`config.mk`:
```
export PLATFORM = ihp-sg13g2
export DESIGN_NAME = lag_feeder8_64
export DESIGN_NICKNAME = d
export VERILOG_FILES = /design/src/rtl/corr_pkg.sv /design/src/rtl/hist_ram_dp.sv /design/src/rtl/lag_feeder8_64.sv
export SDC_FILE = /design/constraint.sdc
export NUM_CORES = 1
export LEC_CHECK = 0
export BUFFER_PORTS_ARGS = -buffer_cell sg13g2_buf_2
export CAP_MARGIN = 20
export CORE_UTILIZATION = 45
export DETAILED_ROUTE_END_ITERATION = 7
export MAX_ROUTING_LAYER = Metal4
export PLACE_DENSITY = 0.69
export SLEW_MARGIN = 40
export SYNTH_ARGS = -nofsm -noshare
export SYNTH_HDL_FRONTEND = slang
export SYNTH_SLANG_ARGS = --single-unit
```
`constraint.sdc`:
```
create_clock -name clk -period 4.25 [get_ports clk]
set_clock_uncertainty 0.2 [all_clocks]
set_input_delay 0.85 -clock clk [delete_from_list [all_inputs] [get_ports clk]]
set_output_delay 0.85 -clock clk [all_outputs]
set_load 0.02 [all_outputs]
```
`src/rtl/corr_pkg.sv`:
```
// Shared correlator constants and the lag feeder's FSM encoding.
// The MAC bank sizes its address sweep from the same LAGS/AW.
package corr_pkg;
  localparam int DW   = 8;
  localparam int LAGS = 64;
  localparam int AW   = 6;
  localparam int CW   = 16;

  localparam logic [AW-1:0] LAST_K   = AW'(LAGS - 1);
  localparam logic [AW:0]   FILL_MAX = (AW + 1)'(LAGS);

  typedef enum logic [1:0] {
    ST_IDLE  = 2'd0,
    ST_ARM   = 2'd1,
    ST_SWEEP = 2'd2
  } state_t;

  function automatic logic [CW-1:0] sat_inc(input logic [CW-1:0] v);
    return (&v) ? v : v + 1'b1;
  endfunction
endpackage

```
`src/rtl/hist_ram_dp.sv`:
```
// Sample history store: one write port, one read port with registered data, no reset.
// Read data appears the cycle after i_re; the output register holds when i_re is low.
module hist_ram_dp #(
  parameter int DW = 8,
  parameter int AW = 6
) (
  input  logic          clk,
  input  logic          i_we,
  input  logic [AW-1:0] i_waddr,
  input  logic [DW-1:0] i_wdata,
  input  logic          i_re,
  input  logic [AW-1:0] i_raddr,
  output logic [DW-1:0] o_rdata
);
  logic [DW-1:0] r_mem [2**AW];
  logic [DW-1:0] r_q;

  always_ff @(posedge clk) begin
    if (i_we) r_mem[i_waddr] <= i_wdata;
    if (i_re) r_q <= r_mem[i_raddr];
  end

  assign o_rdata = r_q;
endmodule

```
`src/rtl/lag_feeder8_64.sv`:
```
// Feeds the lag MAC bank: one sin pulse per accepted sample, then x(n-k) for k = 0..63.
// 66 cycles per sample; samples arriving mid-sweep are dropped and counted.
module lag_feeder8_64
  import corr_pkg::*;
(
  input  logic          clk,
  input  logic          rst_n,
  input  logic          sample_valid,
  input  logic [DW-1:0] sample_in,
  input  logic          hist_clr,
  output logic          busy,
  output logic          mac_sin,
  output logic [DW-1:0] mac_A,
  output logic [DW-1:0] mac_B,
  output logic          overrun,
  output logic [CW-1:0] overrun_cnt
);
  state_t        r_state, w_state_nxt;
  logic [AW-1:0] r_wp, r_k;
  logic [AW:0]   r_fill;
  logic          r_busy, r_mac_sin, r_b_vld, r_overrun;
  logic [DW-1:0] r_mac_a;
  logic [CW-1:0] r_ovr_cnt;

  logic          w_accept, w_clr, w_drop, w_last, w_rd_en, w_b_vld_nxt;
  logic [AW-1:0] w_lag, w_rd_addr;
  logic [DW-1:0] w_rdata;

  always_ff @(posedge clk or negedge rst_n) begin
    if (!rst_n) r_state <= ST_IDLE;
    else        r_state <= w_state_nxt;
  end

  always_comb begin
    w_state_nxt = r_state;
    case (r_state)
      ST_IDLE:  if (w_accept) w_state_nxt = ST_ARM;
      ST_ARM:   w_state_nxt = ST_SWEEP;
      ST_SWEEP: if (r_k == LAST_K) w_state_nxt = ST_IDLE;
      default:  w_state_nxt = ST_IDLE;
    endcase
  end

  // Read for lag k+1 is issued while lag k is on mac_B; the newest sample sits at wp-1.
  always_comb begin
    w_clr       = (r_state == ST_IDLE) && hist_clr;
    w_accept    = (r_state == ST_IDLE) && sample_valid && !hist_clr;
    w_drop      = (r_state != ST_IDLE) && sample_valid;
    w_last      = (r_state == ST_SWEEP) && (r_k == LAST_K);
    w_lag       = (r_state == ST_SWEEP) ? r_k + 1'b1 : '0;
    w_rd_addr   = r_wp - 1'b1 - w_lag;
    w_rd_en     = (r_state == ST_ARM) || ((r_state == ST_SWEEP) && !w_last);
    w_b_vld_nxt = w_rd_en && ({1'b0, w_lag} < r_fill);
  end

  always_ff @(posedge clk or negedge rst_n) begin
    if (!rst_n) begin
      r_wp      <= '0;
      r_fill    <= '0;
      r_k       <= '0;
      r_busy    <= 1'b0;
      r_mac_sin <= 1'b0;
      r_b_vld   <= 1'b0;
      r_mac_a   <= '0;
      r_overrun <= 1'b0;
      r_ovr_cnt <= '0;
    end else begin
      r_mac_sin <= w_accept;
      r_b_vld   <= w_b_vld_nxt;
      if (w_accept) begin
        r_mac_a <= sample_in;
        r_wp    <= r_wp + 1'b1;
        r_busy  <= 1'b1;
        if (r_fill != FILL_MAX) r_fill <= r_fill + 1'b1;
      end else if (w_last) begin
        r_busy <= 1'b0;
      end
      if (r_state == ST_ARM)        r_k <= '0;
      else if (r_state == ST_SWEEP) r_k <= r_k + 1'b1;
      if (w_clr) begin
        r_wp      <= '0;
        r_fill    <= '0;
        r_overrun <= 1'b0;
        r_ovr_cnt <= '0;
      end else if (w_drop) begin
        r_overrun <= 1'b1;
        r_ovr_cnt <= sat_inc(r_ovr_cnt);
      end
    end
  end

  hist_ram_dp #(.DW(DW), .AW(AW)) u_hist (
    .clk     (clk),
    .i_we    (w_accept),
    .i_waddr (r_wp),
    .i_wdata (sample_in),
    .i_re    (w_rd_en),
    .i_raddr (w_rd_addr),
    .o_rdata (w_rdata)
  );

  // RAM data is not reset; the registered valid bit zeroes masked lags and forces 0 on reset.
  assign mac_B       = r_b_vld ? w_rdata : '0;
  assign busy        = r_busy;
  assign mac_sin     = r_mac_sin;
  assign mac_A       = r_mac_a;
  assign overrun     = r_overrun;
  assign overrun_cnt = r_ovr_cnt;
endmodule

```
`ihp-sg13g2_excerpts/config.mk`:
```
# Some lines of ihp-sg13g2/config.mk
# The design's config.mk overrides what is set with ?=.
export DONT_USE_CELLS += \
sg13g2_lgcp_1 \
sg13g2_sighold \
sg13g2_slgcp_1 \
sg13g2_dfrbp_2
export IO_PLACER_V ?= Metal2
export IO_PLACER_H ?= Metal3
export CORE_MARGIN ?= 17.5
export PLACE_DENSITY ?= 0.65
export MIN_ROUTING_LAYER    ?= Metal2
export MAX_ROUTING_LAYER    ?= Metal5
```
`ihp-sg13g2_excerpts/tech.lef`:
```
# Some lines of ihp-sg13g2/lef/sg13g2_tech.lef
LAYER Metal1
  TYPE ROUTING ;
  DIRECTION HORIZONTAL ;
  PITCH 0.42 ;
  WIDTH 0.16 ;
END Metal1
LAYER Metal2
  TYPE ROUTING ;
  DIRECTION VERTICAL ;
  PITCH 0.48 ;
  WIDTH 0.20 ;
END Metal2
LAYER Metal3
  TYPE ROUTING ;
  DIRECTION HORIZONTAL ;
  PITCH 0.42 ;
  WIDTH 0.20 ;
END Metal3
LAYER Metal4
  TYPE ROUTING ;
  DIRECTION VERTICAL ;
  PITCH 0.48 ;
  WIDTH 0.20 ;
END Metal4
LAYER Metal5
  TYPE ROUTING ;
  DIRECTION HORIZONTAL ;
  PITCH 0.42 ;
  WIDTH 0.20 ;
END Metal5
# Some lines of ihp-sg13g2/lef/sg13g2_stdcell.lef
SITE CoreSite
  CLASS CORE ;
  SIZE 0.48 BY 3.78 ;
END CoreSite
```
`ihp-sg13g2_excerpts/setRC.tcl`:
```
# Some lines of ihp-sg13g2/setRC.tcl
# kohm/um and pF/um, for estimates until the routed wires are extracted.
set_layer_rc -layer Metal2 -resistance 2.53519E-03 -capacitance 1.69121E-04
set_layer_rc -layer Metal3 -resistance 1.54329E-03 -capacitance 1.82832E-04
set_layer_rc -layer Metal4 -resistance 6.31424E-04 -capacitance 1.66454E-04
set_layer_rc -layer Metal5 -resistance 6.84051E-04 -capacitance 8.57431E-05
set_wire_rc -signal -resistance 2.07259E-03 -capacitance 1.73072E-04
set_wire_rc -clock -resistance 2.48603E-03 -capacitance 1.44812E-04
```
`ihp-sg13g2_excerpts/cells.lib`:
```
/* An excerpt, not the whole library; the values are those that the flow read. Cells: for some kinds
   of gate, the type with the most instances after synthesis of the first run. Some cells of the
   worst setup path after synthesis of the first run are included. Some of that path's arcs have
   their delay table, with only the index points near the path's slews and loads. Where several
   tables fit an arc's edges, the slowest sets its delay; tables that set no delay on this path are
   left out. Everything else is left out. */
/* ihp-sg13g2/lib/sg13g2_stdcell_typ_1p20V_25C.lib */
library (sg13g2_stdcell_typ_1p20V_25C) {
  delay_model : table_lookup;
  capacitive_load_unit (1,pf);
  leakage_power_unit : "1pW";
  time_unit : "1ns";
  voltage_unit : "1V";
  nom_temperature : 25;
  nom_voltage : 1.2;
  operating_conditions (sg13g2_stdcell_typ_1p20V_25C) {
    process : 1;
    temperature : 25;
    voltage : 1.2;
  }
  lu_table_template (TIMING_DELAY_7x7ds1) {
    variable_1 : input_net_transition;
    variable_2 : total_output_net_capacitance;
  }
  cell (sg13g2_and2_1) {
    area : 9.072;
    pin (X) {
      direction : "output";
      function : "(A*B)";
      timing () {
        related_pin : "A";
        timing_sense : positive_unate;
        timing_type : combinational;
        cell_rise (TIMING_DELAY_7x7ds1) {
          index_1 ("0.0186, 0.0966, 0.174");
          index_2 ("0.001, 0.0234");
          values ( \
            "0.0662975, 0.135082", \
            "0.0984872, 0.168245", \
            "0.119611, 0.190195" \
          );
        }
      }
    }
    pin (A) {
      direction : "input";
      capacitance : 0.00254256;
      rise_capacitance : 0.00254437;
      fall_capacitance : 0.00254074;
    }
    pin (B) {
      direction : "input";
      capacitance : 0.00253612;
      rise_capacitance : 0.0025895;
      fall_capacitance : 0.00248274;
    }
  }
  cell (sg13g2_buf_1) {
    area : 7.2576;
    cell_leakage_power : 110.317;
    pin (X) {
      direction : "output";
      function : "A";
    }
    pin (A) {
      direction : "input";
      capacitance : 0.00226339;
      rise_capacitance : 0.00229273;
      fall_capacitance : 0.00223405;
    }
  }
  cell (sg13g2_buf_2) {
    area : 9.072;
    pin (X) {
      direction : "output";
      function : "A";
      timing () {
        related_pin : "A";
        timing_sense : positive_unate;
        timing_type : combinational;
        cell_fall (TIMING_DELAY_7x7ds1) {
          index_1 ("0.0186, 0.0966, 0.174");
          index_2 ("0.001, 0.0468");
          values ( \
            "0.0610477, 0.122568", \
            "0.0973287, 0.160149", \
            "0.121182, 0.185907" \
          );
        }
      }
    }
    pin (A) {
      direction : "input";
      capacitance : 0.00261926;
      rise_capacitance : 0.002663;
      fall_capacitance : 0.00257552;
    }
  }
  cell (sg13g2_dfrbpq_1) {
    area : 48.9888;
    cell_leakage_power : 510.516;
    pin (Q) {
      direction : "output";
      function : "IQ";
    }
    pin (CLK) {
      direction : "input";
      capacitance : 0.00276968;
      rise_capacitance : 0.00296935;
      fall_capacitance : 0.00253673;
    }
    pin (D) {
      direction : "input";
      capacitance : 0.00141962;
      rise_capacitance : 0.00140953;
      fall_capacitance : 0.00142972;
    }
    pin (RESET_B) {
      direction : "input";
      capacitance : 0.00508666;
      rise_capacitance : 0.00509659;
      fall_capacitance : 0.00507838;
    }
    ff (IQ,IQN) {
      clear : "RESET_B'";
      clocked_on : "CLK";
      next_state : "D";
    }
  }
  cell (sg13g2_inv_1) {
    area : 5.4432;
    pin (Y) {
      direction : "output";
      function : "!(A)";
      timing () {
        related_pin : "A";
        timing_sense : negative_unate;
        timing_type : combinational;
        cell_rise (TIMING_DELAY_7x7ds1) {
          index_1 ("0.0186, 0.0966");
          index_2 ("0.001, 0.0234");
          values ( \
            "0.0205647, 0.0848969", \
            "0.0398334, 0.127379" \
          );
        }
      }
    }
    pin (A) {
      direction : "input";
      capacitance : 0.00286745;
      rise_capacitance : 0.0029192;
      fall_capacitance : 0.00281571;
    }
  }
  cell (sg13g2_mux2_1) {
    area : 18.144;
    cell_leakage_power : 246.339;
    pin (X) {
      direction : "output";
      function : "(!S*A0)+(S*A1)";
      timing () {
        related_pin : "S";
        timing_sense : negative_unate;
        timing_type : combinational;
        when : "(A0 * !A1)";
        cell_fall (TIMING_DELAY_7x7ds1) {
          index_1 ("0.0186, 0.0966, 0.174");
          index_2 ("0.001, 0.0234");
          values ( \
            "0.138607, 0.204684", \
            "0.171992, 0.237997", \
            "0.193266, 0.259153" \
          );
        }
      }
    }
    pin (A0) {
      direction : "input";
      capacitance : 0.00278055;
      rise_capacitance : 0.00282301;
      fall_capacitance : 0.00273808;
    }
    pin (A1) {
      direction : "input";
      capacitance : 0.00288461;
      rise_capacitance : 0.0029269;
      fall_capacitance : 0.00284232;
    }
    pin (S) {
      direction : "input";
      capacitance : 0.00505031;
      rise_capacitance : 0.00509659;
      fall_capacitance : 0.00500403;
    }
  }
  cell (sg13g2_nand2b_1) {
    area : 9.072;
    pin (Y) {
      direction : "output";
      function : "!(!A_N*B)";
      timing () {
        related_pin : "B";
        timing_sense : negative_unate;
        timing_type : combinational;
        cell_fall (TIMING_DELAY_7x7ds1) {
          index_1 ("0.0186, 0.0966");
          index_2 ("0.001, 0.0234");
          values ( \
            "0.0378554, 0.132506", \
            "0.0611691, 0.167966" \
          );
        }
      }
    }
    pin (A_N) {
      direction : "input";
      capacitance : 0.00224218;
      rise_capacitance : 0.0022721;
      fall_capacitance : 0.00221226;
    }
    pin (B) {
      direction : "input";
      capacitance : 0.00302537;
      rise_capacitance : 0.00314371;
      fall_capacitance : 0.00290704;
    }
  }
  cell (sg13g2_nand3_1) {
    area : 9.072;
    cell_leakage_power : 87.1848;
    pin (Y) {
      direction : "output";
      function : "!(A*B*C)";
    }
    pin (A) {
      direction : "input";
      capacitance : 0.00287977;
      rise_capacitance : 0.00291574;
      fall_capacitance : 0.0028438;
    }
    pin (B) {
      direction : "input";
      capacitance : 0.00300949;
      rise_capacitance : 0.00311491;
      fall_capacitance : 0.00290407;
    }
    pin (C) {
      direction : "input";
      capacitance : 0.00297917;
      rise_capacitance : 0.00310025;
      fall_capacitance : 0.00285809;
    }
  }
  cell (sg13g2_nand4_1) {
    area : 10.8864;
    pin (Y) {
      direction : "output";
      function : "!(A*B*C*D)";
      timing () {
        related_pin : "D";
        timing_sense : negative_unate;
        timing_type : combinational;
        cell_fall (TIMING_DELAY_7x7ds1) {
          index_1 ("0.0186, 0.0966");
          index_2 ("0.001, 0.0234");
          values ( \
            "0.0829563, 0.26089", \
            "0.108794, 0.289985" \
          );
        }
      }
    }
    pin (A) {
      direction : "input";
      capacitance : 0.00287103;
      rise_capacitance : 0.00290247;
      fall_capacitance : 0.00283958;
    }
    pin (B) {
      direction : "input";
      capacitance : 0.00301034;
      rise_capacitance : 0.00310698;
      fall_capacitance : 0.00291369;
    }
    pin (C) {
      direction : "input";
      capacitance : 0.00302907;
      rise_capacitance : 0.00313842;
      fall_capacitance : 0.00291972;
    }
    pin (D) {
      direction : "input";
      capacitance : 0.00299934;
      rise_capacitance : 0.00312127;
      fall_capacitance : 0.00287742;
    }
  }
  cell (sg13g2_nor2_1) {
    area : 7.2576;
    cell_leakage_power : 82.9235;
    pin (Y) {
      direction : "output";
      function : "!(A+B)";
      timing () {
        related_pin : "A";
        timing_sense : negative_unate;
        timing_type : combinational;
        cell_rise (TIMING_DELAY_7x7ds1) {
          index_1 ("0.0186, 0.0966");
          index_2 ("0.001, 0.0234, 0.039");
          values ( \
            "0.0419479, 0.172917, 0.262696", \
            "0.0656106, 0.20404, 0.294121" \
          );
        }
      }
    }
    pin (A) {
      direction : "input";
      capacitance : 0.00304068;
      rise_capacitance : 0.00301218;
      fall_capacitance : 0.00306918;
    }
    pin (B) {
      direction : "input";
      capacitance : 0.00291906;
      rise_capacitance : 0.00299277;
      fall_capacitance : 0.00284534;
    }
  }
}
```
-- Use of the excerpt's cells after synthesis of the first run
- cells by type (library cell ; number ; total area (um^2)):
    dfrbpq_1 ; 569 ; 27874.6
    mux2_1 ; 524 ; 9507.5
    nand3_1 ; 149 ; 1351.7
    buf_1 ; 127 ; 921.7
    nor2_1 ; 101 ; 733.0
    buf_2 ; 54 ; 489.9
    nand4_1 ; 33 ; 359.3
    and2_1 ; 18 ; 163.3
    nand2b_1 ; 15 ; 136.1
    inv_1 ; 15 ; 81.6
    other types (28) ; 398 ; 8640.0
    all cells ; 2003 ; 50258.7

-- Worst setup path after synthesis of the first run, arc by arc
Ideal clock, no wire load.
- path kind: input to register
- arrival at the input port: 0.8500 ns
- arc by arc (library cell ; arc ; transitions ; input slew (ns) ; load (pF) ; arc delay (ns)):
    buf_1 ; A->X ; rise->rise ; 0.0000 ; 0.0150 ; 0.0828
    and2_1 ; A->X ; rise->rise ; 0.0701 ; 0.0023 ; 0.0915
    buf_1 ; A->X ; rise->rise ; 0.0254 ; 0.0125 ; 0.0862
    nand2b_1 ; B->Y ; rise->fall ; 0.0604 ; 0.0036 ; 0.0618
    buf_4 ; A->X ; fall->fall ; 0.0397 ; 0.0294 ; 0.0923
    inv_1 ; A->Y ; fall->rise ; 0.0376 ; 0.0108 ; 0.0558
    nand4_1 ; D->Y ; rise->fall ; 0.0544 ; 0.0026 ; 0.1074
    buf_2 ; A->X ; fall->fall ; 0.0769 ; 0.0241 ; 0.1197
    nor2_1 ; A->Y ; fall->rise ; 0.0504 ; 0.0027 ; 0.0616
    buf_2 ; A->X ; rise->rise ; 0.0584 ; 0.0408 ; 0.1365
    mux2_1 ; S->X ; rise->fall ; 0.0928 ; 0.0014 ; 0.1716
- arrival time: 1.9173 ns
- required time: 3.9277 ns
- slack: 2.0104 ns

==> run summary, run 1 <==
The run finished, with violations left. The final reports fail on max-fanout violations. The final estimated routing congestion in global placement came out at approximately 0.58. Dividing the detail-routed wire length by the instance count gives between 30 and 40 µm. The total inserted antenna cells is 0.

The transition time at the pin with the least slew margin came out at between 600 and 700 ps. Static timing analysis puts the maximum clock frequency at 0.286 GHz. The number of setup buffers added after CTS is 0.

The routed layout has between 15000 and 20000 vias. The count of cell types in the netlist is 38. The well tap count is 0. Global routing consumed, on the Metal4 layer, less than 1% of the routing resources.

The number of antenna violations at the first check in global routing is 0. The type of the worst setup path is flip-flop to flip-flop. The worst slew margin relative to its limit is slightly above 70%. For this design the ratio of total power to cell area is 315 mW/mm².

The floorplan step defined a die boundary enclosing 0.136 mm². The worst setup path is launched from a flip-flop. The H-tree level count came out at 4. The count of max-cap constraint violations is 0. The post-placement setup slack is slightly above 800 ps. The number of warnings reported in the yosys synthesis log came out at 1. The remaining antenna violation count came out at 0. The time the final worst path needs with I/O delays and setup came out at around 3500 ps. The final hold violation count is 0. Tracing the worst setup path back leads to its startpoint at r_wp[0]$_DFFE_PN0P_. The data arrival time of the critical path came out at 3500 ps.

The final wirelength is 93600 µm. Global routing used approximately 21% of the available Metal2 tracks. The most numerous cell type found on the critical path is sg13g2_buf_1. The first-pass iteration count of the detailed router came out at 4. The number of sinks on the clock net is roughly 570.

In this run the worst hold path is classified as flip-flop to flip-flop. The area growth from synthesis to layout is 14.3%. On the worst path, the slowest cell contributes a delay of ~540 ps. The final instance area came out at around 0.057 mm². In this run the vertical extent of the chip is 369 µm. The post-cts repair resize count is 0. The count of placed standard cells in the final layout, fillers left out is roughly 2600. Summed over all failing endpoints, the final setup total negative slack is 0 ps. The wire length of the first global-routing pass is 140000 µm.

The TritonCTS buffer count is 89. Summing all placed instances gives a cell area of 0.0530 mm². The mean post-synth cell area is between 20 and 30 µm². The share of synthesized area occupied by flip-flops and latches came out at 55.5%.

The count of pins over their slew limit is 0. The vias per cell is 6.36. The total global routing track utilization is 12.3%. The initial DRC count came out at between 800 and 900. The number of max-fanout violations in the final report came out at 1.

The number of global-route vias before repair is 18100. The maximum fanout count along the critical path is 8. On the critical path, the stage with the largest delay is an instance of sg13g2_xnor2_1.

STA classifies the critical path endpoint as a flip-flop. Clock latency on the worst-skew pair, taken at its later pin, is about 340 ps. The worst endpoint required time came out at 4250 ps.

The count of boundary I/O pins is 47. The buffer levels on the longest clock path came out at 3. The width of the die came out at around 370 µm. The global-route Metal3 utilization came out at 15.2%. The flop and latch count out of synthesis is between 500 and 600. The initial cell density of the core came out at between 40 and 50%. The kind of cell with the highest combined delay along the critical path is simple AND/OR/NAND/NOR gates. The worst IR drop on VDD is a little under 5 mV. The final critical-path setup slack came out at roughly 750 ps. The row count came out at 88. Counting tap cells, the placed design contains a total of ~2500 instances. Setup repair after global routing left no endpoint under its margin. The number of buffers and inverters on the critical path is 3. After global routing, the most crowded layer is Metal2. The detailed-route DRC error count is 0. In this run the critical register-to-register path is launched from r_wp[0]$_DFFE_PN0P_.

The quantity of I/O buffers inserted on ports is between 40 and 50. The total half-perimeter wirelength after legalization and detailed placement is between 70000 and 80000 µm. The region available for standard cell placement spans ~0.11 mm². The number of buffers inserted by hold repair at cts came out at 0. The fraction of layout cells with a size suffix above 1 came out at roughly 7%. Walking the worst path, the cells encountered are buf_1 > or3_1 > o21ai_1 > a221oi_1 > nor2b_1 > xnor2_1 > buf_1 > buf_1 > mux4_1 > nand3_1 > nand4_1 > nor4_2 > a21oi_1.

The final global-route overflow total came out at 0. The mapped netlist covers 0.0503 mm². The maximum number of pins on one net before global-route repair is 17. After clock tree synthesis, the clock-pin slew on the worst setup and hold paths is 20 ps. The static power due to leakage is approximately 3700 nW.

In this run the clock root is driven by a sg13g2_buf_16. The startpoint identified for the worst hold timing path is overrun$_DFFE_PN0P_. The final cycle utilization of the critical path came out at around 80%. The TritonCTS clock tree is built.

The cell count after synthesis came out at 2003. The setup-violating endpoint count in the final report is 0. In the final design database the tool counted approximately 2600 nets.
## cells in the mapped netlist
master	count	share of area, %
sg13g2_buf_4	26	0.75
sg13g2_buf_8	25	1.2
sg13g2_xor2_1	12	0.35
sg13g2_inv_2	1	0.014
sg13g2_inv_1	15	0.16
sg13g2_nor4_1	2	0.043
sg13g2_nor4_2	9	0.39
sg13g2_a221oi_1	1	0.029
sg13g2_dfrbpq_1	569	55
sg13g2_nand4_1	33	0.71
sg13g2_and4_1	1	0.029
sg13g2_nand3_1	149	2.7
sg13g2_a21oi_2	1	0.029
sg13g2_xnor2_1	19	0.55
sg13g2_nor2b_1	8	0.14
sg13g2_nand2_2	2	0.043
sg13g2_nand2b_1	15	0.27
sg13g2_nor2b_2	1	0.025
sg13g2_a22oi_1	4	0.086
sg13g2_or3_1	1	0.025
sg13g2_and3_1	9	0.23
sg13g2_nor2_2	1	0.022
sg13g2_nand2_1	62	0.90
sg13g2_or2_1	9	0.16
sg13g2_buf_2	54	0.97
sg13g2_mux4_1	128	9.7
sg13g2_mux2_1	524	19
sg13g2_tiehi	1	0.014
sg13g2_nor2_1	101	1.5
sg13g2_and2_1	18	0.32
sg13g2_nand3b_1	1	0.025
sg13g2_nor3_1	9	0.16
sg13g2_buf_16	15	1.4
sg13g2_a21o_1	3	0.076
sg13g2_a21oi_1	22	0.40
sg13g2_o21ai_1	23	0.42
sg13g2_nand2b_2	2	0.058
sg13g2_buf_1	127	1.8
## per-layer routing
| metal | wire, µm | part of all wire [%] |
|---|---|---|
| Metal4 | 2480 | 2.7 |
| Metal2 | 47200 | 50 |
| Metal5 | 0 | 0 |
| Metal3 | 44000 | 47 |
## worst min-delay path: stages (launching register included)
cell and delay [ps]:
sg13g2_dfrbpq_1 170, sg13g2_inv_1 30, sg13g2_a21oi_1 50
## final timing paths
kind / slack [ps] / end / depth (start not counted)
hold / removal: 90 / overrun$_DFFE_PN0P_ / 2
setup reg to reg: 750 / u_hist.o_rdata[6]$_DFFE_PP_ / 13
setup / recovery: 750 / u_hist.o_rdata[6]$_DFFE_PP_ / 13
max in group asynchronous: 2520 / r_wp[5]$_DFFE_PN0P_ / 4
min in group asynchronous: 550 / overrun_cnt[11]$_DFFE_PN0P_ / 1
hold reg to reg: 90 / overrun$_DFFE_PN0P_ / 2
## placed cells by master, fill, tap and decap left out
master	count
sg13g2_nor2b_1	8
sg13g2_nand2_2	2
sg13g2_a21o_1	3
sg13g2_or3_1	1
sg13g2_a21oi_2	1
sg13g2_inv_1	16
sg13g2_nand2b_2	2
sg13g2_dfrbpq_1	569
sg13g2_nor2_2	1
sg13g2_buf_2	64
sg13g2_and2_1	18
sg13g2_buf_16	98
sg13g2_mux4_1	128
sg13g2_nor2_1	101
sg13g2_xnor2_1	19
sg13g2_nor2b_2	1
sg13g2_mux2_1	524
sg13g2_a21oi_1	22
sg13g2_buf_1	192
sg13g2_nand3_1	149
sg13g2_or2_1	9
sg13g2_o21ai_1	23
sg13g2_tiehi	520
sg13g2_a221oi_1	1
sg13g2_nand2_1	62
sg13g2_nor4_2	9
sg13g2_and3_1	9
sg13g2_nand3b_1	1
sg13g2_and4_1	1
sg13g2_xor2_1	12
sg13g2_nor3_1	9
sg13g2_nand2b_1	15
sg13g2_a22oi_1	4
sg13g2_nor4_1	2
sg13g2_inv_2	1
sg13g2_nand4_1	33
sg13g2_buf_4	5
## kinds of logic (layout without fill, tap and decap cells)
| group | Yosys count | in the layout | synth area share, % |
|---|---|---|---|
| DFF | 569 | 569 | 55.5 |
| other | 1 | 520 | 0.0144 |
| buffers and inverters | 263 | 376 | 6.26 |
| and+or+nand+nor | 433 | 433 | 7.71 |
| muxes | 652 | 652 | 28.6 |
| xor gates and xnor gates | 31 | 31 | 0.895 |
| AOI/OAI and AO/OA | 54 | 54 | 1.03 |
## power by group
| group | switching, mW | total, mW | internal, mW |
|---|---|---|---|
| Combinational | 2.06 | 5.23 | 3.17 |
| Clock | 1.65 | 5.00 | 3.35 |
| Sequential | 0.168 | 7.86 | 7.69 |
| Total | 3.88 | 18.1 | 14.2 |
## registers in the layout, summed over array words and instances (netlist names)
register and cells:
r_wp 6, u_hist.r_mem 512, mac_sin 1, r_k 6
overrun_cnt 16, mac_A 8, overrun 1, busy 1
r_fill 7, r_state 2, u_hist.o_rdata 8, r_b_vld 1
## layout make-up
class | instances | area (µm²)
clock buffer | 98 | 4450
clock inverter | 1 | 5.44
fill | 5645 | 53500
inverter | 16 | 88.9
multi-input combinational | 1170 | 19200
sequential | 569 | 27900
tie | 520 | 3770
timing repair buffer | 261 | 2050
## per-stage QoR
stage,power [mW],utilization (%),hold WS [ps]
2_1_floorplan,12.9,-,80.2
3_3_place_gp,13.1,47.8,81.8
3_5_place_dp,13.1,47.8,92.8
4_1_cts,18.1,51.8,100
5_1_grt,18.6,51.8,113
6_report,18.1,51.8,94.1
(Power assumes the default switching activity.)
==> run 2: changes to the inputs <==
PLACE_DENSITY = 0.71   (was 0.69)
clock period = 3.01 ns   (was 4.25 ns; I/O delays follow)
==> run 2 against run 1 <==
The run still ends with max-fanout violations unresolved. Clock-buffer cell count is the same. Sequential power rose by 41%. Non-clock buffer count increased by 46. Combinational power rose by 43%. Critical path type unchanged. Largest cell class unchanged.
==> run summary, run 2 (synthesis gave the netlist of run 1 again) <==
Outcome: finished, violations left (unchanged). Violations in the final reports: max-fanout violations (unchanged). The width of the die came out at 369 µm (unchanged). The total global routing track utilization is 12.3% (about the same).

The quantity of I/O buffers inserted on ports came out at 46 (unchanged). The number of global-route vias before repair is 18400 (was 18100). The count of max-cap constraint violations is 0 (unchanged). The setup-violating endpoint count in the final report came out at 0 (unchanged).

The upper clock frequency limit is 0.349 GHz (was 0.286 GHz). The critical path endpoint category was a flip-flop (unchanged). The number of max-fanout violations in the final report came out at 1 (unchanged). The transition time at the pin with the least slew margin came out at 606 ps (was 697 ps). The critical path buffer and inverter count came out at 5 (was 3). The TritonCTS buffer count was 89 (unchanged). The layout overhead on the synthesized area came out at 15.2% (was 14.3%). Unrepaired setup endpoints after global routing: false (unchanged).

The critical path's slowest cell is sg13g2_nand4_1 (was sg13g2_xnor2_1). The total negative setup slack came to 0 ps (unchanged). The critical path startpoint category was a flip-flop (unchanged). The TritonCTS clock tree is built (unchanged). The wire length of the first global-routing pass is 141000 µm (was 140000 µm).

The layout net count is 2685 (was 2639). The total inserted antenna cells came to 0 (unchanged). Sequence of cells on the critical path: nor2b_2 > buf_2 > a22oi_1 > o21ai_1 > buf_2 > xnor2_1 > buf_4 > buf_2 > buf_2 > mux4_1 > nand3_1 > nand4_1 > nor4_2 > a21oi_1 (was buf_1 > or3_1 > o21ai_1 > a221oi_1 > nor2b_1 > xnor2_1 > buf_1 > buf_1 > mux4_1 > nand3_1 > nand4_1 > nor4_2 > a21oi_1).

The worst slew margin relative to its limit is 75.8% (was 72.2%). The final routed wire length divided by cell count is 34.9 µm (was 35.5 µm). The count of boundary I/O pins was 47 (unchanged).

The worst IR drop on VDD is 11.9 mV (was 4.97 mV). The path type of the worst min-delay path is flip-flop to flip-flop (unchanged). The post-CTS clock slew at the launch and capture registers of the worst setup and hold paths was 20 ps (about the same). The final global-route overflow total came out at 0 (unchanged). The static power due to leakage is 3710 nW (was 3740 nW). The number of buffers inserted by hold repair at cts is 0 (unchanged).

The flip-flop count of the largest register after layout is 512 (unchanged). The final hold violation count is 0 (unchanged). The buffer levels on the longest clock path came out at 3 (unchanged).

The time the final worst path needs with I/O delays and setup is 2860 ps (was 3500 ps). The initial DRC count came out at 854 (was 870). The most common cell after layout, fill and taps aside is sg13g2_dfrbpq_1 (unchanged). The remaining antenna violation count came out at 0 (unchanged). The type of the worst setup path was flip-flop to flip-flop (unchanged). The total half-perimeter wirelength after legalization and detailed placement was 70600 µm (was 70300 µm).

The initial cell density of the core is 45.3% (unchanged). The cell at the root of the clock tree is sg13g2_buf_16 (unchanged). The final cycle utilization of the critical path came out at 95.2% (was 82.3%).

The number of sinks on the clock net is 569 (unchanged). The final critical-path setup slack came out at 145 ps (was 753 ps). The latest clock arrival within the worst-skew pair came to 340 ps (about the same). The first-pass iteration count of the detailed router came out at 5 (was 4). The vias per cell came out at 6.28 (was 6.36).

The largest delay contributor family on the critical path is simple AND/OR/NAND/NOR gates (unchanged). The post-placement setup slack came out at 131 ps (was 827 ps). The highest cell delay on the worst timing path is 380 ps (was 540 ps). The maximum fanout count along the critical path is 8 (unchanged).

The number of antenna violations at the first check in global routing came out at 0 (unchanged). The data arrival time of the critical path is 2870 ps (was 3500 ps). The count of pins over their slew limit was 0 (unchanged). The fraction of layout cells with a size suffix above 1 came out at 7.68% (was 6.98%). The minimum hold slack is 94.2 ps (was 94.1 ps).

The detailed-route DRC error count is 0 (unchanged). The final estimated routing congestion in global placement is 0.591 (was 0.583). The most frequent cell on the critical path is sg13g2_buf_2 (was sg13g2_buf_1). The worst endpoint required time is 3010 ps (was 4250 ps). The core box area is 0.111 mm² (unchanged). The row count came out at 88 (unchanged). The register with the most flip-flops is u_hist.r_mem (unchanged). The maximum number of pins on one net before global-route repair is 17 (unchanged). Commonest cells after routing, fill and taps aside: sg13g2_dfrbpq_1 (569), sg13g2_mux2_1 (524), sg13g2_tiehi (520) (unchanged). The power density over cell area is 442 mW/mm² (was 315 mW/mm²). The overall die area is 0.136 mm² (unchanged). The final wirelength was 93500 µm (was 93600 µm). The detailed-route via count came to 16800 (was 16700).

The well tap count came out at 0 (unchanged). The die extent in y is 369 µm (unchanged). The H-tree level count is 4 (unchanged).
==> run 2: cell count changes in the layout (fill, tap and decap cells not counted), sizes merged <==
cell  before  now
buf      359  405
==> run 2: metal layers <==
| layer | track usage (%) | routed length [µm] | up-vias |
|---|---|---|---|
| Metal3 | 15.2 | 44200 | 278 |
| Metal1 | - | - | 8578 |
| Metal4 | 0.0957 | 1930 | 0 |
| Metal5 | - | 0 | - |
| Metal2 | 20.9 | 47400 | 7983 |
==> run 2: power by group <==
| group | internal [mW] | switching, mW |
|---|---|---|
| Clock | 4.72 | 2.30 |
| Combinational | 4.59 | 2.87 |
| Sequential | 10.9 | 0.216 |
==> run 2: final timing paths <==
check	start	to	slack [ps]	cells past startpoint
setup / recovery	r_state[1]$_DFFE_PN0P_	u_hist.o_rdata[4]$_DFFE_PP_	150	14
hold reg to reg	overrun$_DFFE_PN0P_	overrun$_DFFE_PN0P_	90	2
min in group asynchronous	rst_n	overrun_cnt[3]$_DFFE_PN0P_	320	1
hold / removal	overrun$_DFFE_PN0P_	overrun$_DFFE_PN0P_	90	2
setup reg to reg	r_state[1]$_DFFE_PN0P_	u_hist.o_rdata[4]$_DFFE_PP_	150	14
max in group asynchronous	rst_n	busy$_DFFE_PN0P_	1780	3
==> run 2: area by class of cell <==
class                           instances  area (µm²)
Multi-Input combinational cell       1170       19200
Inverter                               16        88.9
Clock buffer                           98        4450
Tie cell                              520        3770
Fill cell                            5675       53100
Timing Repair Buffer                  307        2470
Clock inverter                          1        5.44
Sequential cell                       569       27900
==> run 2: timing repair <==
action	4_1_cts	5_1_grt
gates resized for setup	0	4
setup endpoints to repair	0	5
setup buffers	0	1
==> run 2: per-stage QoR <==
stage               total power, mW  area [µm²]  cells  util, %
detailed placement             18.6       53400   2581     48.1
CTS                            25.6       57900   2680     52.2
global placement               18.5       53400   2581     48.1
floorplan                      18.2       54000   2522        -
finish                         25.6       57900   2681     52.2
global route                   26.3       57900   2681     52.2
==> run 2: tightest hold or removal path: stages, from the launching register on <==
cell             delay [ps]
sg13g2_dfrbpq_1         180
sg13g2_inv_1             30
sg13g2_a21oi_1           50
